[config.mk]
export PLATFORM = ihp-sg13g2
export DESIGN_NAME = crosswalk_arbiter
export DESIGN_NICKNAME = d
export VERILOG_FILES = /design/src/rtl/crosswalk_arbiter.sv
export SDC_FILE = /design/constraint.sdc
export NUM_CORES = 1
export LEC_CHECK = 0
export ABC_AREA = 1
export BUFFER_PORTS_ARGS = -buffer_cell sg13g2_buf_4
export CAP_MARGIN = 30
export CORE_UTILIZATION = 45
export CTS_CLUSTER_DIAMETER = 40
export DETAILED_ROUTE_END_ITERATION = 10
export GPL_TIMING_DRIVEN = 0
export HOLD_SLACK_MARGIN = 0.03
export PLACE_DENSITY_LB_ADDON = 0.12
export SLEW_MARGIN = 20
export SYNTH_ARGS = -nofsm -noshare
export SYNTH_HDL_FRONTEND = slang
export SYNTH_SLANG_ARGS = --single-unit
export TNS_END_PERCENT = 50
[constraint.sdc]
create_clock -name clk -period 1.3 [get_ports clk]
set_input_delay 0.065 -clock clk [delete_from_list [all_inputs] [get_ports clk]]
set_output_delay 0.065 -clock clk [all_outputs]
set_load 0.02 [all_outputs]
[src/rtl/crosswalk_arbiter.sv]
// Round-robin arbiter that shares one pedestrian walk phase among crosswalk buttons.
// Optional wait-timeout output `urgent` is built only when ARB_URGENT_EN is defined.
module crosswalk_arbiter #(
    parameter int NUM_REQ    = 4,
    parameter int WALK_TICKS = 3,
    parameter int MAX_WAIT   = 15
) (
    input  logic               clk,
    input  logic               rst,
    input  logic               i_tick,
    input  logic [NUM_REQ-1:0] i_req,
    input  logic               i_phase_ready,
    output logic               o_walk_pending,
    output logic [NUM_REQ-1:0] o_pending,
    output logic [NUM_REQ-1:0] o_grant,
    output logic               o_walk_on,
    output logic               o_walk_done,
    output logic               o_urgent
);

    localparam int PW = (NUM_REQ > 1) ? $clog2(NUM_REQ) : 1;

    typedef enum logic [1:0] {
        S_IDLE,
        S_ARB,
        S_WALK,
        S_CLEAR
    } state_t;

    state_t             r_state;
    logic [NUM_REQ-1:0] r_req_q;
    logic [NUM_REQ-1:0] r_req_d;
    logic [NUM_REQ-1:0] r_pending;
    logic [PW-1:0]      r_rr_ptr;
    logic [PW-1:0]      r_gidx;
    logic [7:0]         r_tcnt;

    logic [NUM_REQ-1:0] w_rise;
    logic [NUM_REQ-1:0] w_clr;
    logic [PW-1:0]      w_sel;
    logic               w_found;
    logic [PW-1:0]      w_next_ptr;

    assign w_rise = r_req_q & ~r_req_d;
    assign w_clr  = (r_state == S_CLEAR) ?
                    ({{(NUM_REQ-1){1'b0}}, 1'b1} << r_gidx) : '0;

    assign o_pending      = r_pending;
    assign o_walk_pending = |r_pending;

    assign w_next_ptr = (r_gidx == PW'(NUM_REQ - 1)) ? '0 : r_gidx + 1'b1;

    // First pending index at or after rr_ptr, wrapping.
    always_comb begin
        int            v_sum;
        logic [PW-1:0] v_idx;
        w_sel   = '0;
        w_found = 1'b0;
        v_sum   = 0;
        v_idx   = '0;
        for (int i = 0; i < NUM_REQ; i++) begin
            v_sum = int'(r_rr_ptr) + i;
            if (v_sum >= NUM_REQ) v_sum = v_sum - NUM_REQ;
            v_idx = PW'(v_sum);
            if (!w_found && r_pending[v_idx]) begin
                w_found = 1'b1;
                w_sel   = v_idx;
            end
        end
    end

    // A set in the CLEAR cycle wins over the clear.
    always_ff @(posedge clk or posedge rst) begin
        if (rst) begin
            r_req_q   <= '0;
            r_req_d   <= '0;
            r_pending <= '0;
        end else begin
            r_req_q   <= i_req;
            r_req_d   <= r_req_q;
            r_pending <= (r_pending & ~w_clr) | w_rise;
        end
    end

    always_ff @(posedge clk or posedge rst) begin
        if (rst) begin
            r_state     <= S_IDLE;
            r_rr_ptr    <= '0;
            r_gidx      <= '0;
            r_tcnt      <= '0;
            o_grant     <= '0;
            o_walk_on   <= 1'b0;
            o_walk_done <= 1'b0;
        end else begin
            unique case (r_state)
                S_IDLE: begin
                    if (o_walk_pending && i_phase_ready) r_state <= S_ARB;
                end
                S_ARB: begin
                    r_gidx    <= w_sel;
                    r_tcnt    <= '0;
                    o_grant   <= {{(NUM_REQ-1){1'b0}}, 1'b1} << w_sel;
                    o_walk_on <= 1'b1;
                    r_state   <= S_WALK;
                end
                S_WALK: begin
                    if (i_tick) begin
                        if (r_tcnt == 8'(WALK_TICKS - 1)) begin
                            o_grant     <= '0;
                            o_walk_on   <= 1'b0;
                            o_walk_done <= 1'b1;
                            r_state     <= S_CLEAR;
                        end else begin
                            r_tcnt <= r_tcnt + 8'd1;
                        end
                    end
                end
                S_CLEAR: begin
                    o_walk_done <= 1'b0;
                    r_rr_ptr    <= w_next_ptr;
                    r_state     <= S_IDLE;
                end
                default: r_state <= S_IDLE;
            endcase
        end
    end

`ifdef ARB_URGENT_EN
    logic [7:0] r_wait;

    always_ff @(posedge clk or posedge rst) begin
        if (rst) begin
            r_wait <= '0;
        end else if (o_walk_done || !o_walk_pending) begin
            r_wait <= '0;
        end else if (r_state == S_IDLE && i_tick &&
                     r_wait != 8'(MAX_WAIT)) begin
            r_wait <= r_wait + 8'd1;
        end
    end

    assign o_urgent = (r_wait == 8'(MAX_WAIT));
`else
    assign o_urgent = 1'b0;
`endif

endmodule

[ihp-sg13g2_excerpts/config.mk]
# From ihp-sg13g2/config.mk (excerpt)
# A value set with ?= is a default, which the design's own settings replace.
export DONT_USE_CELLS += \
sg13g2_lgcp_1 \
sg13g2_sighold \
sg13g2_slgcp_1 \
sg13g2_dfrbp_2
export IO_PLACER_V ?= Metal2
export IO_PLACER_H ?= Metal3
export MIN_ROUTING_LAYER    ?= Metal2
export MAX_ROUTING_LAYER    ?= Metal5
[ihp-sg13g2_excerpts/tech.lef]
# From ihp-sg13g2/lef/sg13g2_tech.lef (excerpt)
LAYER Metal1
  TYPE ROUTING ;
  DIRECTION HORIZONTAL ;
  PITCH 0.42 ;
  WIDTH 0.16 ;
END Metal1
LAYER Metal2
  TYPE ROUTING ;
  DIRECTION VERTICAL ;
  PITCH 0.48 ;
  WIDTH 0.20 ;
END Metal2
LAYER Metal3
  TYPE ROUTING ;
  DIRECTION HORIZONTAL ;
  PITCH 0.42 ;
  WIDTH 0.20 ;
END Metal3
LAYER Metal4
  TYPE ROUTING ;
  DIRECTION VERTICAL ;
  PITCH 0.48 ;
  WIDTH 0.20 ;
END Metal4
LAYER Metal5
  TYPE ROUTING ;
  DIRECTION HORIZONTAL ;
  PITCH 0.42 ;
  WIDTH 0.20 ;
END Metal5
# From ihp-sg13g2/lef/sg13g2_stdcell.lef (excerpt)
SITE CoreSite
  CLASS CORE ;
  SIZE 0.48 BY 3.78 ;
END CoreSite
[ihp-sg13g2_excerpts/setRC.tcl]
# From ihp-sg13g2/setRC.tcl (excerpt)
# kohm/um and pF/um, for estimates until the routed wires are extracted.
set_layer_rc -layer Metal2 -resistance 2.53519E-03 -capacitance 1.69121E-04
set_layer_rc -layer Metal3 -resistance 1.54329E-03 -capacitance 1.82832E-04
set_layer_rc -layer Metal4 -resistance 6.31424E-04 -capacitance 1.66454E-04
set_layer_rc -layer Metal5 -resistance 6.84051E-04 -capacitance 8.57431E-05
set_wire_rc -signal -resistance 2.07259E-03 -capacitance 1.73072E-04
set_wire_rc -clock -resistance 2.48603E-03 -capacitance 1.44812E-04
[ihp-sg13g2_excerpts/cells.lib]
/* Parts of the Liberty data used for synthesis and timing (excerpt, values as in the source). It
   holds, for a selection of cell families, the type with the most total area after synthesis of the
   first run. It also covers part of the worst setup path after synthesis of the first run. Delay
   tables are given for some arcs of that path, cut to the rows and columns near its slews and
   loads. Other cells, attributes and tables are omitted. */
/* ihp-sg13g2/lib/sg13g2_stdcell_typ_1p20V_25C.lib */
library (sg13g2_stdcell_typ_1p20V_25C) {
  delay_model : table_lookup;
  capacitive_load_unit (1,pf);
  leakage_power_unit : "1pW";
  time_unit : "1ns";
  voltage_unit : "1V";
  nom_temperature : 25;
  nom_voltage : 1.2;
  operating_conditions (sg13g2_stdcell_typ_1p20V_25C) {
    process : 1;
    temperature : 25;
    voltage : 1.2;
  }
  lu_table_template (TIMING_DELAY_7x7ds1) {
    variable_1 : input_net_transition;
    variable_2 : total_output_net_capacitance;
  }
  cell (sg13g2_buf_16) {
    area : 45.36;
    pin (X) {
      direction : "output";
      function : "A";
      max_capacitance : 4.8;
      timing () {
        related_pin : "A";
        timing_sense : positive_unate;
        timing_type : combinational;
        cell_rise (TIMING_DELAY_7x7ds1) {
          index_1 ("0.0186, 0.0966");
          index_2 ("0.001, 0.3744");
          values ( \
            "0.0559696, 0.129942", \
            "0.09361, 0.168776" \
          );
        }
      }
    }
    pin (A) {
      direction : "input";
      capacitance : 0.0170499;
      rise_capacitance : 0.0173358;
      fall_capacitance : 0.016764;
    }
  }
  cell (sg13g2_dfrbpq_1) {
    area : 48.9888;
    cell_leakage_power : 510.516;
    pin (Q) {
      direction : "output";
      function : "IQ";
      max_capacitance : 0.3;
      timing () {
        related_pin : "CLK";
        timing_sense : non_unate;
        timing_type : rising_edge;
        cell_rise (TIMING_DELAY_7x7ds1) {
          index_1 ("0.0186, 0.0966");
          index_2 ("0.001, 0.0234, 0.039");
          values ( \
            "0.156312, 0.221556, 0.264872", \
            "0.193883, 0.259702, 0.303134" \
          );
        }
      }
    }
    pin (CLK) {
      direction : "input";
      capacitance : 0.00276968;
      rise_capacitance : 0.00296935;
      fall_capacitance : 0.00253673;
    }
    pin (D) {
      direction : "input";
      capacitance : 0.00141962;
      rise_capacitance : 0.00140953;
      fall_capacitance : 0.00142972;
    }
    pin (RESET_B) {
      direction : "input";
      capacitance : 0.00508666;
      rise_capacitance : 0.00509659;
      fall_capacitance : 0.00507838;
    }
    ff (IQ,IQN) {
      clear : "RESET_B'";
      clocked_on : "CLK";
      next_state : "D";
    }
  }
  cell (sg13g2_inv_1) {
    area : 5.4432;
    cell_leakage_power : 63.0032;
    pin (Y) {
      direction : "output";
      function : "!(A)";
      max_capacitance : 0.3;
    }
    pin (A) {
      direction : "input";
      capacitance : 0.00286745;
      rise_capacitance : 0.0029192;
      fall_capacitance : 0.00281571;
    }
  }
  cell (sg13g2_inv_8) {
    area : 18.144;
    pin (Y) {
      direction : "output";
      function : "!(A)";
      max_capacitance : 2.4;
      timing () {
        related_pin : "A";
        timing_sense : negative_unate;
        timing_type : combinational;
        cell_fall (TIMING_DELAY_7x7ds1) {
          index_1 ("0.0186, 0.0966, 0.174");
          index_2 ("0.001, 0.1872, 0.312");
          values ( \
            "0.0159371, 0.0723144, 0.107146", \
            "0.0310848, 0.117886, 0.155919", \
            "0.0387197, 0.151832, 0.196554" \
          );
        }
      }
    }
    pin (A) {
      direction : "input";
      capacitance : 0.0224507;
      rise_capacitance : 0.0228521;
      fall_capacitance : 0.0220493;
    }
  }
  cell (sg13g2_nand2_1) {
    area : 7.2576;
    cell_leakage_power : 81.2456;
    pin (Y) {
      direction : "output";
      function : "!(A*B)";
      max_capacitance : 0.3;
      timing () {
        related_pin : "A";
        timing_sense : negative_unate;
        timing_type : combinational;
        cell_fall (TIMING_DELAY_7x7ds1) {
          index_1 ("0.0186, 0.0966");
          index_2 ("0.001, 0.0234, 0.039");
          values ( \
            "0.0301493, 0.124142, 0.187883", \
            "0.0529312, 0.165599, 0.230177" \
          );
        }
      }
    }
    pin (A) {
      direction : "input";
      capacitance : 0.00288593;
      rise_capacitance : 0.00292764;
      fall_capacitance : 0.00284422;
    }
    pin (B) {
      direction : "input";
      capacitance : 0.00297812;
      rise_capacitance : 0.00309603;
      fall_capacitance : 0.0028602;
    }
  }
  cell (sg13g2_nand2_2) {
    area : 10.8864;
    pin (Y) {
      direction : "output";
      function : "!(A*B)";
      max_capacitance : 0.6;
      timing () {
        related_pin : "B";
        timing_sense : negative_unate;
        timing_type : combinational;
        cell_fall (TIMING_DELAY_7x7ds1) {
          index_1 ("0.0186, 0.0966, 0.174");
          index_2 ("0.001, 0.0468, 0.078");
          values ( \
            "0.0335398, 0.133185, 0.199677", \
            "0.0573555, 0.170153, 0.237361", \
            "0.0707263, 0.201703, 0.271956" \
          );
        }
      }
    }
    pin (A) {
      direction : "input";
      capacitance : 0.00559162;
      rise_capacitance : 0.00568422;
      fall_capacitance : 0.00549903;
    }
    pin (B) {
      direction : "input";
      capacitance : 0.00571313;
      rise_capacitance : 0.00595231;
      fall_capacitance : 0.00547395;
    }
  }
  cell (sg13g2_nor2_2) {
    area : 10.8864;
    pin (Y) {
      direction : "output";
      function : "!(A+B)";
      max_capacitance : 0.3;
      timing () {
        related_pin : "B";
        timing_sense : negative_unate;
        timing_type : combinational;
        cell_rise (TIMING_DELAY_7x7ds1) {
          index_1 ("0.0186, 0.0966");
          index_2 ("0.001, 0.0234, 0.039");
          values ( \
            "0.0310609, 0.0993172, 0.144975", \
            "0.0515849, 0.133242, 0.179925" \
          );
        }
        cell_fall (TIMING_DELAY_7x7ds1) {
          index_1 ("0.0186, 0.0966");
          index_2 ("0.001, 0.0234");
          values ( \
            "0.0197571, 0.0476104", \
            "0.0386333, 0.0870498" \
          );
        }
      }
    }
    pin (A) {
      direction : "input";
      capacitance : 0.00580332;
      rise_capacitance : 0.0057576;
      fall_capacitance : 0.00584904;
    }
    pin (B) {
      direction : "input";
      capacitance : 0.00560432;
      rise_capacitance : 0.00575112;
      fall_capacitance : 0.00545751;
    }
  }
  cell (sg13g2_o21ai_1) {
    area : 9.072;
    cell_leakage_power : 126.64;
    pin (Y) {
      direction : "output";
      function : "!((A1+A2)*B1)";
      max_capacitance : 0.3;
    }
    pin (A1) {
      direction : "input";
      capacitance : 0.00337155;
      rise_capacitance : 0.00346418;
      fall_capacitance : 0.00327892;
    }
    pin (A2) {
      direction : "input";
      capacitance : 0.0033406;
      rise_capacitance : 0.00352754;
      fall_capacitance : 0.00315366;
    }
    pin (B1) {
      direction : "input";
      capacitance : 0.00320963;
      rise_capacitance : 0.00329962;
      fall_capacitance : 0.00311964;
    }
  }
}
; Use of the excerpt's cells after synthesis of the first run
[synth_cells_by_type]
columns = cell, count, area_um2
row1 = dfrbpq_1, 32, 1567.6
row2 = nand2_1, 49, 355.6
row3 = inv_1, 22, 119.8
row4 = nand2_2, 11, 119.8
row5 = o21ai_1, 12, 108.9
row6 = nor2_2, 9, 98.0
row7 = buf_16, 1, 45.4
row8 = inv_8, 1, 18.1
row9 = types not in the excerpt (20), 58, 587.8
row10 = total, 195, 3020.9

; Slew, load and delay along the worst setup path after synthesis of the first run
; OpenSTA, ideal clock, no wires.
[synth_launch]
path_type = register to register
launch_clock_arrival_ns = 0.0000
[synth_arcs]
columns = cell, pins, edge_in_out, input_transition_ns, output_load_pF, arc_delay_ns
row1 = dfrbpq_1, CLK to Q, rise to rise, 0.0000, 0.0173, 0.1948
row2 = buf_16, A to X, rise to rise, 0.0798, 0.0552, 0.0964
row3 = inv_8, A to Y, rise to fall, 0.0303, 0.0370, 0.0300
row4 = nand2_2, A to Y, fall to rise, 0.0223, 0.0057, 0.0282
row5 = nand2_2, A to Y, rise to fall, 0.0438, 0.0144, 0.0660
row6 = nor2_2, A to Y, fall to rise, 0.0583, 0.0089, 0.0761
row7 = nand2_2, B to Y, rise to fall, 0.0594, 0.0057, 0.0569
row8 = nor2_1, B to Y, fall to rise, 0.0338, 0.0029, 0.0515
row9 = nand2_1, A to Y, rise to fall, 0.0502, 0.0055, 0.0598
row10 = nand2_2, A to Y, fall to rise, 0.0488, 0.0115, 0.0449
row11 = nor2_2, B to Y, rise to fall, 0.0436, 0.0085, 0.0374
row12 = nor2_2, B to Y, fall to rise, 0.0507, 0.0059, 0.0555
row13 = nand2_1, A to Y, rise to fall, 0.0481, 0.0028, 0.0471
row14 = nand2_1, A to Y, fall to rise, 0.0345, 0.0014, 0.0282
[synth_capture]
t_arrival_ns = 0.8728
t_required_ns = 1.1833
setup_slack_ns = 0.3104

==> impl_metrics.tcl, run 1 <==
set metrics [dict create \
    cts_buffer_depth 2 \
    dr_total_vias 1365 \
    place_area_um2 3330 \
    fin_skew_ns 0.00257 \
    path_clk_slew_ns 0.04 \
    leakage_uw 0.202 \
    fin_area_um2 3650 \
    drive_gt1_frac 0.311 \
    r2r_slack_ns 0.07 \
    holdPathStages 3 \
    syn_to_final_growth_pct 21.0 \
    intPower_uw 2570 \
    pre_cts_slack_ns -0.197 \
    critical_path.top_delay_family "simple AND/OR/NAND/NOR gates" \
    core-area_um2 6480 \
    crit_slowest_cell "dfrbpq_2" \
    timing.final.ws_setup_ns 0.0657 \
    ys_seq_elements 32 \
    tns_ns 0 \
    relSlewSlack 0.902 \
    whs_ns 0.0468 \
    ys_types 28 \
    wirelength_um 4920 \
    post-route-min-period_ns 1.23 \
    power_density_nw_per_um2 1050 \
    cp.depth 13 \
    tightest_slew_ns 0.245 \
    r2r_cells 13 \
    synthFlopType "dfrbpq_1" \
    power.switching_uw 1260 \
    vias_per_cell 5.74 \
    ctsHtreeMaxLevel 3 \
    setup_viol 0 \
    cts_buffers 9 \
    grt_usage 0.0544 \
    hpwlAfterDp_um 3780 \
    start_util 0.466 \
    holdCritPathClass "input pin to register" \
    nets 248 \
    die_w_um 117 \
    cts_sinks 32 \
    post-route-drc-count 0 \
    crit_type "register to register" \
    cts_tree "done" \
    clkPwrFrac 0.125 \
    dieArea_um2 13700 \
    worst_setup_path_start_kind "register" \
    fmax_ghz 0.810 \
    die_h_um 117 \
    syn-cell-area_um2 3020 \
    syn_inst 195 \
    num_io_pins 20 \
    num_tap_cells 0 \
    peakVddDrop_mv 8.15 \
    maxCapViolCount 0 \
    report.final.slew_viol_count 0 \
    total_power_uw 3830 \
    drt_pass1_iterations 4 \
    insertion_delay_ns 0.22 \
    rows 21 \
    p_sw_frac 0.328 \
    combPwrFrac 0.395 \
    path_cells "buf_16 -> buf_8 -> inv_8 -> buf_8 -> nand2_1 -> nand2_2 -> nand2_2 -> nand2_2 -> nor4_2 -> nor2_2 -> nor2_2 -> nand2_1 -> nand2_1" \
    endpoint_kind "register" \
    status "finished, final reports clean" \
    yosysSeqAreaShare 0.519 \
    wire_per_inst_um 20.7 \
    yosysWarnings 1 \
    critPathMaxFanout 8 \
    grt_max_degree 9 \
    syn_nets 203 \
    worstPathRequired_ns 1.40 \
    final_cell_mix "nand2_1 (41), dfrbpq_1 (31), buf_4 (28), inv_1 (22), nand2_2 (19)" \
    io_buffers 18 \
    grt_pass1_vias 1396 \
    drv_fanout 0 \
    worst_ep_arrival_time_ns 1.34 \
    fin_crit_sh 0.949 \
    drt-initial-drc-count 82 \
    pwr-share-seq 0.480 \
    antenna_found_initial 0 \
    root_buffer "buf_4" \
    hold_viol_final 0 \
    grt_overflow 0 \
    grt_pass1_wl_um 8310 \
    n_antenna_cell 0 \
    final_common_cell "nand2_1" \
    cp_slowest_stage_delay_ns 0.20 \
    postRouteAntennaNets 0 \
    gp_congestion 0.470 \
    avgSynthCellArea_um2 15.5 \
    cp_num_buf_inv 4 \
]
registers in the layout, summed over array words and instances, names as in the netlist:
register and count:
r_tcnt 8, o_grant 4, o_pending 4, r_req_d 4, r_req_q 4, r_gidx 2
r_rr_ptr 2, r_state 2, o_walk_done 1, o_walk_on 1
routing by layer:
layer / wire length (µm) / vias to the layer above / part of all wire / track usage
Metal5: 0 / - / 0 / 0
Metal3: 1920 / 33 / 0.39 / 0.0782
Metal2: 2850 / 601 / 0.58 / 0.149
Metal1: - / 731 / - / -
Metal4: 144 / 0 / 0.029 / 0
area by class of cell:
cell class / instances / area (µm²)
inverter: 25 / 160
fill: 356 / 2820
clock buffer: 9 / 131
multi-input combinational: 134 / 1260
sequential: 32 / 1570
timing repair buffer: 34 / 455
buffer: 3 / 67.1
tie: 1 / 7.26
cell usage after synthesis (2+ instances only):
| cell | n | area (µm²) |
|---|---|---|
| a21oi_1 | 10 | 90.7 |
| dfrbpq_1 | 32 | 1570 |
| inv_1 | 22 | 120 |
| inv_4 | 2 | 21.8 |
| nand2_1 | 49 | 356 |
| nand2_2 | 11 | 120 |
| nand3_1 | 5 | 45.4 |
| nand3b_1 | 2 | 25.4 |
| nand4_1 | 5 | 54.4 |
| nor2_1 | 14 | 102 |
| nor2_2 | 9 | 98.0 |
| nor2b_1 | 4 | 36.3 |
| nor2b_2 | 3 | 38.1 |
| nor4_2 | 2 | 43.5 |
| o21ai_1 | 12 | 109 |
worst paths after layout:
path / startpoint / endpoint
max in group asynchronous: rst / r_req_q[2]
worst min register to register: r_req_q[2] / r_req_d[2]
worst max-delay path: r_rr_ptr[0] / o_grant[3]
min in group asynchronous: rst / r_state[0]
worst max register to register: r_rr_ptr[0] / o_grant[3]
worst min-delay path: i_tick / o_walk_done
logic make-up after synthesis:
group	after synthesis	synth area share
other cells	1	0.00240
compound gates	25	0.0787
simple gates	107	0.315
flops	32	0.519
buf+inv	28	0.0751
xor+xnor	2	0.00961
power by group through the flow:
stage	clock, µW	combinational [µW]	sequential [µW]
floorplan	0	933	1870
global placement	0	1290	1850
detailed placement	0	1340	1850
finish	478	1510	1840
global route	526	1680	1870
CTS	488	1370	1840
per-stage QoR:
stage | instances | utilization
floorplan | 195 | -
global placement | 213 | 0.507
CTS | 234 | 0.550
finish | 238 | 0.564
detailed placement | 220 | 0.515
global route | 238 | 0.564
what timing repair did:
action	4_1_cts	5_1_grt
gates resized for setup	5	14
setup buffers	0	4
endpoints found under the setup margin	6	6
hold buffers	5	0
cloned	0	0
pin swaps	0	10
hold endpoints to repair	5	0
worst register-to-register path, stage delays in order (launching register included):
cell and delay [ns]:
dfrbpq_2 0.20, buf_16 0.08, buf_8 0.08, inv_8 0.03, buf_8 0.08, nand2_1 0.05
nand2_2 0.06, nand2_2 0.04, nand2_2 0.07, nor4_2 0.20, nor2_2 0.07, nor2_2 0.06
nand2_1 0.06, nand2_1 0.04
No activity file was read; power rests on OpenSTA's default activity.
==> inputs of run 2 (changes only) <==
Settings changed: ABC_AREA 1 to 0, CAP_MARGIN 30 to 10.
==> run 2 against run 1 <==
Compared with the run above:
- via count is 6.9% lower
- non-clock buffer count is 2 higher
- critical endpoint is now r_tcnt[1]
- setup slack better by 0.054 ns
- sequential cell count stayed put
- global-route usage is 0.28 points higher
- clock skew is 0.0033 ns higher
- sequential share of layout area is 4.1 points higher
- core utilization is 0.065 points lower
- area after synthesis is 8.0% lower
- final area is 8.8% lower
- largest cell class unchanged
==> impl_metrics.tcl, run 2 <==
set metrics [dict create \
    report.final.slew_viol_count 0 \
    synthFlopType "dfrbpq_1" \
    avgSynthCellArea_um2 17.1 \
    rsz0062_at_grt "no" \
    final_common_cell "dfrbpq_1" \
    fillers 317 \
    num_io_pins 20 \
    post-route-drc-count 0 \
    final_cell_mix "dfrbpq_1 (32), buf_4 (29), o21ai_1 (22), inv_1 (16)" \
    io_buffers 18 \
    yosys-top-cells-count "dfrbpq_1 (32), o21ai_1 (22), inv_1 (16), nand3_1 (13), nand2_1 (12)" \
    worstHoldStart "i_tick" \
    vias_per_cell 6.17 \
    worst_setup_path_start_kind "register" \
    ctsResizeCount 0 \
    tightest_slew_ns 0.253 \
    fin_crit_sh 0.908 \
    start_util 0.470 \
    rows 20 \
    cp-startpoint "r_state[0]" \
    drt_pass1_iterations 4 \
    fin_skew_ns 0.00587 \
    ys_seq_elements 32 \
    gp_congestion 0.487 \
    drive_gt1_frac 0.150 \
    power_density_nw_per_um2 943 \
    root_buffer "buf_4" \
    die_h_um 114 \
    hold_viol_final 0 \
    setup_viol 0 \
    drv_fanout 0 \
    ctsHtreeMaxLevel 3 \
    post-route-min-period_ns 1.18 \
    synth_area_leaders "dfrbpq_1 (56%), o21ai_1 (7.2%), nand3_1 (4.2%)" \
    fin_area_um2 3330 \
    endpoint_kind "register" \
    syn-cell-area_um2 2780 \
    fmax_ghz 0.847 \
    place_area_um2 3120 \
    cts_buffers 9 \
    leakage_uw 0.183 \
    synth.most_common_cell "dfrbpq_1" \
    drt-initial-drc-count 76 \
    hpwlAfterDp_um 3650 \
    syn_to_final_growth_pct 19.9 \
    maxCapViolCount 0 \
    largest_reg_flops 8 \
    die_w_um 114 \
    critPathMaxFanout 8 \
    postCtsHoldBufs 5 \
    nets 216 \
    ys_types 26 \
    timing.rr.start "r_state[0]" \
    grt_usage 0.0572 \
    cts_setup_buffers 0 \
    grt_max_degree 9 \
    core-area_um2 5910 \
    peakVddDrop_mv 8.65 \
    syn_nets 171 \
    antenna_found_initial 0 \
    dp_cells 192 \
    grt_pass1_vias 1335 \
    n_antenna_cell 0 \
    syn_inst 163 \
    synth_area_leader_cell "dfrbpq_1" \
    path_clk_slew_ns 0.04 \
    grt_pass1_wl_um 7980 \
    crit_type "register to register" \
    total_power_uw 3140 \
    postRouteAntennaNets 0 \
    relSlewSlack 0.899 \
    worstPathRequired_ns 1.38 \
    worst_ep_arrival_time_ns 1.26 \
    wirelength_um 4860 \
    dieArea_um2 12900 \
    num_tap_cells 0 \
    cts_tree "done" \
    status "finished, final reports clean" \
    fin_cells 206 \
    yosysSeqAreaShare 0.564 \
    regMostFlops "r_tcnt" \
    cts_buffer_depth 2 \
    yosysTopAreaCellShare 0.564 \
    wire_per_inst_um 23.6 \
    insertion_delay_ns 0.21 \
    tns_ns 0 \
    cts_sinks 32 \
    yosysWarnings 1 \
    dr_total_vias 1271 \
    holdCritPathClass "input pin to register" \
    grt_overflow 0 \
]
-- run 2: cell types whose count changed after synthesis, sizes merged, moves of 3 or more --
cell,change
or3,+3
nand2,-48
nand2b,+7
nand3,+8
inv,-9
nand4,-3
or4,+4
nor2,-17
o21ai,+10
a22oi,+3
-- run 2: path summary, 6_finish.rpt --
kind	endpoint	slack [ns]	depth (start not counted)
setup reg to reg	r_tcnt[1]	0.12	6
hold / removal	r_tcnt[7]	0.14	5
max in group asynchronous	r_req_d[1]	0.65	5
setup / recovery	r_tcnt[1]	0.12	6
hold reg to reg	r_req_d[0]	0.21	0
min in group asynchronous	r_gidx[0]	0.36	4
-- run 2: routing by layer --
| metal | wire length (µm) | global-route usage | up-vias |
|---|---|---|---|
| Metal5 | 0 | 0 | - |
| Metal2 | 2490 | 0.142 | 562 |
| Metal3 | 2230 | 0.0928 | 28 |
| Metal4 | 135 | 0 | 0 |
| Metal1 | - | - | 681 |
-- run 2: cell families (layout without fill, tap and decap cells) --
kind of cell    Yosys count  count (layout)  share of synthesized area
simple gates             68              68                      0.232
compound gates           38              38                      0.131
buf+inv                  21              64                     0.0555
other cells               1               1                    0.00261
xor+xnor                  3               3                     0.0157
flops                    32              32                      0.564
-- run 2: per-stage QoR --
step | worst slack (ns) | utilization | hold slack [ns]
floorplan | 0.438 | - | 0.0972
global placement | 0.200 | 0.514 | 0.157
detailed placement | 0.146 | 0.528 | 0.157
CTS | 0.124 | 0.563 | 0.141
global route | 0.0228 | 0.563 | 0.163
finish | 0.120 | 0.563 | 0.143
-- run 2: power breakdown --
part | internal, µW | switching [µW]
clock | 253 | 223
sequential | 1660 | 168
combinational | 395 | 448
-- run 2: layout make-up --
class | count | area (µm²) | area share
inverters | 16 | 87.1 | 0.0261
multi-input cells | 109 | 1050 | 0.315
clock buffers | 9 | 131 | 0.0392
tie cells | 1 | 7.26 | 0.00218
repair buffers | 34 | 423 | 0.127
plain buffers | 5 | 67.1 | 0.0201
flip-flops and latches | 32 | 1570 | 0.470
-- run 2: critical path, cell delays in order, from the launching register on --
cell      delay [ns]
dfrbpq_1        0.23
buf_4           0.13
buf_1           0.15
buf_1           0.13
buf_1           0.19
a22oi_1         0.12
o21ai_1         0.10
==> inputs of run 3 (changes only) <==
Clock period 1.3 ns to 1.5 ns, I/O delays scaled along.
==> run 3 against run 2 <==
Compared with the run above:
- core utilization is 0.28 points lower
- combinational power is 13% lower
- sequential cell count stayed put
- global-route usage stayed put
- setup slack better by 0.20 ns
- power is 13% lower
- final area is 0.49% lower
- critical path depth stayed put
- critical path type unchanged
- largest cell class unchanged
- highest routed layer unchanged
==> impl_metrics.tcl, run 3 (synthesized netlist as in run 2, its figures left out) <==
set metrics [dict create \
    status "finished, final reports clean" \
    final_cell_mix "dfrbpq_1 (32), buf_4 (29), o21ai_1 (22), inv_1 (16)" \
    cts_setup_buffers 0 \
    fin_skew_ns 0.00590 \
    grt_pass1_wl_um 7980 \
    total_power_uw 2730 \
    holdCritPathClass "input pin to register" \
    antenna_found_initial 0 \
    seqCellArea_um2 1570 \
    report.final.slew_viol_count 0 \
    final_common_cell "dfrbpq_1" \
    grt_usage 0.0572 \
    die_w_um 114 \
    cts_buffer_depth 2 \
    die_h_um 114 \
    dr_total_vias 1277 \
    worst_setup_path_start_kind "register" \
    endpoint_kind "register" \
    insertion_delay_ns 0.22 \
    power_density_nw_per_um2 822 \
    use_metal3 0.0928 \
    hpwlAfterDp_um 3650 \
    wl_metal4_um 74 \
    peakVddDrop_mv 7.52 \
    cts_sinks 32 \
    maxCapViolCount 0 \
    fillers 320 \
    route.metal3.wl_um 2250 \
    grt_overflow 0 \
    tns_ns 0 \
    crit_type "register to register" \
    drv_fanout 0 \
    postRouteAntennaNets 0 \
    grt_max_degree 9 \
    hold_viol_final 0 \
    num_tap_cells 0 \
    gp_congestion 0.487 \
    cts_tree "done" \
    grt_pass1_vias 1333 \
    start_util 0.470 \
    rsz0062_at_grt "no" \
    syn_to_final_growth_pct 19.3 \
    fmax_ghz 0.845 \
    n_antenna_cell 0 \
    relSlewSlack 0.897 \
    io_buffers 18 \
    cts_buffers 9 \
    wire_per_inst_um 23.9 \
    root_buffer "buf_4" \
    num_io_pins 20 \
    largest_reg_flops 8 \
    worstPathRequired_ns 1.58 \
    worst_ep_arrival_time_ns 1.26 \
    core-area_um2 5910 \
    wl_metal2_um 2570 \
    critPathMaxFanout 8 \
    drt_pass1_iterations 4 \
    grtUsagemetal4 0 \
    drive_gt1_frac 0.151 \
    fin_crit_sh 0.789 \
    vias_per_cell 6.23 \
    grt.busiest_layer "Metal2" \
    post-route-drc-count 0 \
    tightest_slew_ns 0.259 \
    rows 20 \
    post-route-min-period_ns 1.18 \
    dieArea_um2 12900 \
    path_clk_slew_ns 0.04 \
    regMostFlops "r_tcnt" \
    multi_input_area_um2 1050 \
    drt-initial-drc-count 73 \
    wirelength_um 4890 \
    grt_use_metal2 0.142 \
    nets 215 \
    ctsHtreeMaxLevel 3 \
    setup_viol 0 \
    leakage_uw 0.183 \
]
run 3: path summary, 6_finish.rpt:
path	start	to	slack, ns	cells after the start
setup / recovery	r_state[0]	r_tcnt[1]	0.32	6
hold / removal	i_phase_ready	r_state[0]	0.04	3
setup reg to reg	r_state[0]	r_tcnt[1]	0.32	6
hold reg to reg	r_req_q[1]	r_req_d[1]	0.21	0
max in group asynchronous	rst	r_req_d[1]	0.84	5
min in group asynchronous	rst	r_gidx[0]	0.37	4
run 3: worst max-delay path, stage by stage (launching register included):
cell	delay, ns
dfrbpq_1	0.24
buf_4	0.13
buf_1	0.15
buf_1	0.13
buf_1	0.18
a22oi_1	0.11
o21ai_1	0.10
run 3: metal layers:
metal,vias up,share of wire
Metal5,-,0
Metal4,0,0.015
Metal3,22,0.46
Metal2,577,0.52
Metal1,678,-
run 3: final cells by class:
cell class	count	share of cell area
buffer	5	0.0202
inverter	16	0.0263
tie	1	0.00219
multi-input combinational	109	0.317
timing repair buffer	33	0.123
clock buffer	9	0.0394
sequential	32	0.473
run 3: power breakdown:
part,switching (µW),internal [µW]
Sequential,147,1430
Combinational,392,341
Clock,192,219
run 3: what timing repair did:
item	4_1_cts	5_1_grt
resized for setup	0	0
hold buffers	4	0
endpoints found under the hold margin	4	0
run 3: per-stage QoR:
step	cells	hold WS, ns	utilization	worst slack [ns]	cell area (µm²)
after floorplan	163	0.107	-	0.638	2780
after global placement	181	0.167	0.514	0.390	3040
after detailed placement	192	0.167	0.528	0.346	3120
after CTS	205	0.0376	0.561	0.324	3320
after global routing	205	0.0358	0.561	0.223	3320
final	205	0.0444	0.561	0.317	3320
